$ cat src/rtl/ctrl_mem_load.sv
// Loads the X and F vectors from two valid/ready streams into their memories, then holds conv_start until conv_done.
// Memory writes are combinational on the handshake; conv_start rises one cycle after the last required word.
// Readies come from state and full flags only; both are held low during CONV and while reset is asserted.
module ctrl_mem_load #(
    parameter int F_MEM_SIZE       = 4,
    parameter int X_MEM_SIZE       = 8,
    parameter int X_MEM_ADDR_WIDTH = 3,
    parameter int F_MEM_ADDR_WIDTH = 2,
    parameter int T                = 8
) (
    input  logic                        clk,
    input  logic                        reset,
    input  logic [T-1:0]                s_data_in_x,
    input  logic                        s_valid_x,
    output logic                        s_ready_x,
    input  logic [T-1:0]                s_data_in_f,
    input  logic                        s_valid_f,
    output logic                        s_ready_f,
    output logic                        x_wr_en,
    output logic [X_MEM_ADDR_WIDTH-1:0] x_addr,
    output logic [T-1:0]                x_data,
    output logic                        f_wr_en,
    output logic [F_MEM_ADDR_WIDTH-1:0] f_addr,
    output logic [T-1:0]                f_data,
    output logic                        conv_start,
    input  logic                        conv_done
);

    localparam logic [0:0] LOAD = 1'b0;
    localparam logic [0:0] CONV = 1'b1;

    localparam logic [X_MEM_ADDR_WIDTH-1:0] X_LAST = X_MEM_ADDR_WIDTH'(X_MEM_SIZE - 1);
    localparam logic [F_MEM_ADDR_WIDTH-1:0] F_LAST = F_MEM_ADDR_WIDTH'(F_MEM_SIZE - 1);

    logic [0:0]                  state;
    logic                        x_full;
    logic                        f_full;
    logic [X_MEM_ADDR_WIDTH-1:0] x_cnt;
    logic [F_MEM_ADDR_WIDTH-1:0] f_cnt;
    logic                        x_hs;
    logic                        f_hs;
    logic                        x_full_nxt;
    logic                        f_full_nxt;

    // Gating with reset keeps the write enables low while reset is held, even with valid asserted.
    assign s_ready_x = reset && (state == LOAD) && !x_full;
    assign s_ready_f = reset && (state == LOAD) && !f_full;

    assign x_hs = s_valid_x && s_ready_x;
    assign f_hs = s_valid_f && s_ready_f;

    assign x_wr_en = x_hs;
    assign x_addr  = x_cnt;
    assign x_data  = s_data_in_x;
    assign f_wr_en = f_hs;
    assign f_addr  = f_cnt;
    assign f_data  = s_data_in_f;

    assign x_full_nxt = x_full || (x_hs && (x_cnt == X_LAST));
    assign f_full_nxt = f_full || (f_hs && (f_cnt == F_LAST));

    assign conv_start = (state == CONV);

    always_ff @(posedge clk or negedge reset) begin
        if (!reset) begin
            state  <= LOAD;
            x_full <= 1'b0;
            f_full <= 1'b0;
            x_cnt  <= '0;
            f_cnt  <= '0;
        end else begin
            case (state)
                LOAD: begin
                    // Counts wrap explicitly so non-power-of-2 sizes never exceed the memory depth.
                    if (x_hs) x_cnt <= (x_cnt == X_LAST) ? '0 : x_cnt + 1'b1;
                    if (f_hs) f_cnt <= (f_cnt == F_LAST) ? '0 : f_cnt + 1'b1;
                    x_full <= x_full_nxt;
                    f_full <= f_full_nxt;
                    if (x_full_nxt && f_full_nxt) state <= CONV;
                end
                default: begin
                    if (conv_done) begin
                        state  <= LOAD;
                        x_full <= 1'b0;
                        f_full <= 1'b0;
                        x_cnt  <= '0;
                        f_cnt  <= '0;
                    end
                end
            endcase
        end
    end

endmodule

$ cat config.mk
export PLATFORM = asap7
export DESIGN_NAME = ctrl_mem_load
export DESIGN_NICKNAME = d
export VERILOG_FILES = /design/src/rtl/ctrl_mem_load.sv
export SDC_FILE = /design/constraint.sdc
export NUM_CORES = 1
export LEC_CHECK = 0
export BUFFER_PORTS_ARGS = -buffer_cell BUFx2_ASAP7_75t_R
export CORE_UTILIZATION = 42
export CORNER = TC
export CTS_CLUSTER_SIZE = 14
export DETAILED_ROUTE_END_ITERATION = 10
export HOLD_SLACK_MARGIN = 6.0
export PLACE_DENSITY = 0.86
export SYNTH_ARGS = -nofsm -noshare
export SYNTH_HDL_FRONTEND = slang
export SYNTH_SLANG_ARGS = --single-unit
$ cat constraint.sdc
# times in ps, capacitances in fF
create_clock -name clk -period 220 [get_ports clk]
set_clock_uncertainty 5 [all_clocks]
set_input_delay 22 -clock clk [delete_from_list [all_inputs] [get_ports clk]]
set_output_delay 22 -clock clk [all_outputs]
set_load 2 [all_outputs]
==> flow_summary_export.csv <==
group,metric,value,unit
status,outcome,"completed",
grt,grt_pass1_wl,241,um
setup_path,slowest_stage,"DFFASRHQNx1",
run,max_cap_violations,0,
finish,final_common_cell,"BUFx2",
logic_synthesis,synth-seq-cells,8,
setup_path,cp_cell_sequence,"AND4x2 -> BUFx3",
finish,antennaDiodeCount,0,
setup_path,path_class,"register to primary output",
logic_synthesis,synth_comb_area_leader,"compound AO/OA/AOI/OAI gates",
placement,gp_congestion,0.487,
placement,port_buffers,14,
floorplan,num_rows,16,
finish,layout_common_cells,"BUFx2 (18), DFFASRHQNx1 (8), TIEHIx1 (8), INVx1 (7), BUFx3 (7)",
logic_synthesis,synthCells,68,
drt,wl_per_cell,1.41,um
finish,area_growth,22.7,%
logic_synthesis,synth.area.top_cells,"DFFASRHQNx1 (34%), BUFx2 (14%), AO31x2 (7.8%)",
cts,clock_path_buffers,2,
logic_synthesis,syn-cell-area,8.92,um^2
timing,slew_violations,0,
cts,clk_latency,37,ps
setup_path,required,193,ps
hold_path,min_path_type,"input port to async pin",
setup_path,reg2reg_from,"conv_start",
drt,dr.first_iter.drc_count,1,
cts,cts_htree_levels,1,
finish,drive_above_1_share,0.518,
setup_path,worstPathMaxFanout,5,
timing,finalSetupViolCount,0,
floorplan,core_area,19.6,um^2
floorplan,dieArea,43.7,um^2
logic_synthesis,avgSynthCellArea,0.131,um^2
cts,cts.sinks,8,
setup_path,max_stage_delay,72,ps
finish,fin_nets,106,
cts,cts_made_buffers,3,
timing,rsz0062_at_grt,"yes",
logic_synthesis,synth-simple-area-share,0.194,
timing,fin_crit,218,ps
power_and_ir_drop,power.density,24400,mW/mm^2
setup_path,worst-path-buf-inv,1,
floorplan,initial_utilization,0.455,
cts,cts_tree,"done",
cts,cts_root_buf,"BUFx2",
timing,fin_crit_sh,0.989,
power_and_ir_drop,power.total,0.267,mW
setup_path,cp-startpoint,"conv_start",
setup_path,reg2regPathDepth,4,
timing,max_slew.worst_pin.slew,61.5,ps
logic_synthesis,synth.distinct_cells,21,
drt,antenna_left,0,
grt,grt_pass1_vias,562,
floorplan,die_w,6.61,um
logic_synthesis,synthXorXnorAreaFrac,0,
timing,worst_hold_slack,7.55,ps
timing,fmax,4.60,GHz
floorplan,ios,47,
drt,drc,0,
grt,grtUsageTotal,0.0446,
setup_path,crit_family,"flip-flops",
logic_synthesis,seq_area_frac_synth,0.340,
setup_path,ff2ff_setup_slack,3,ps
setup_path,start_kind,"register",
logic_synthesis,synth_compound_area_frac,0.232,
cts,clkTransAtPathRegs,16,ps
setup_path,cp.arrival,191,ps
setup_path,timing.rr.end,"x_addr[2]",
power_and_ir_drop,p_leak,7.87,nW
drt,first_pass_iters,3,
logic_synthesis,synth-adder-area-share,0,
logic_synthesis,synth.largest_area_cell,"DFFASRHQNx1",
logic_synthesis,synth_top_cell_area_share,0.340,
drt,vias,625,
grt,grt-ovfl-total,0,
finish,num-fill-cells,108,
drt,wl,162,um
grt,grt_max_degree,9,
timing,hold_viol,0,
placement,dp_hpwl,118,um
drt,via_per_inst,5.43,
logic_synthesis,ys_warn_count,1,
power_and_ir_drop,ir_worst_vdd,0.00600,V
timing,max-slew-margin-rel,0.808,
setup_path,worst_setup_path_end_kind,"primary output",
floorplan,die_y,6.61,um
[how the worst max path moves through the flow]
stage,slack [ps],cells past startpoint,end
3_5_place_dp,3,3,x_addr[1]
5_1_grt,-2,2,x_wr_en
6_report,2,2,x_wr_en
2_1_floorplan,26,4,f_addr[1]
4_1_cts,-2,3,conv_start
3_3_place_gp,8,3,x_addr[1]
[final cells by class]
class                           count  area, um^2  share of cell area
Tap cell                           32       0.933              0.0852
Multi-Input combinational cell     30        3.83               0.350
Tie cell                            8       0.350              0.0320
Sequential cell                     8        3.03               0.277
Timing Repair Buffer               25        2.14               0.196
Clock buffer                        3       0.219              0.0200
Inverter                            9       0.437              0.0399
[cell usage after synthesis (all sizes together)]
cell type,number
NOR3,2
NOR2,5
OA21,1
DFFASRHQN,8
BUF,20
INV,9
AND3,2
AND2,2
AO22,1
AOI211,3
AND4,4
TIEHI,1
AOI21,1
AO21,3
OR3,2
AO31,3
OA31,1
[metal layers]
layer / track usage / wire (um) / vias to the layer above
M7: 0 / 0 / -
M6: 0.00307 / 0 / 0
M5: 0.0251 / 10 / 4
M4: 0.0294 / 20 / 32
M3: 0.0763 / 73 / 41
M2: 0.0895 / 56 / 317
M1: - / - / 231
[registers in the layout, indices dropped and copies added, names as in the netlist]
register    count
x_full          1
f_full          1
x_addr          3
conv_start      1
f_addr          2
[cell families (layout without fill, tap and decap cells)]
| kind of cell | Yosys count | in the layout |
|---|---|---|
| simple gates | 17 | 17 |
| compound gates | 13 | 13 |
| flops | 8 | 8 |
| other cells | 1 | 8 |
| buf+inv | 29 | 37 |
[stage by stage]
stage                     instance area (um^2)  utilization  TNS [ps]  std cells  setup slack (ps)
final                                     10.9        0.559         0        115              2.46
after floorplan                           9.23            -         0         75              26.3
after detailed placement                  9.83        0.501         0        104              2.85
after global placement                    9.83        0.501         0        104              7.81
after CTS                                 10.2        0.522     -3.31        109             -2.21
after global routing                      10.9        0.559     -2.88        115             -2.07
[worst min-delay path, delay by kind of cell]
| family | cells | cell delay, ps |
|---|---|---|
| buffers and inverters | 3 | 56 |
[where the power goes]
group	internal, mW	switching (mW)	total, mW	leakage [nW]
logic	0.0743	0.0708	0.145	6.27
registers	0.0691	0.0245	0.0936	1.39
clock network	0.0140	0.0144	0.0284	0.205
total	0.157	0.110	0.267	7.87
[what timing repair did]
action                                  CTS  global route
gates resized for setup                   3             2
setup buffers                             0             6
hold buffers                              2             0
endpoints found under the hold margin     8             0
pin swaps                                 1             2
endpoints found under the setup margin    3             3
Power figures use the tool's default switching activity.
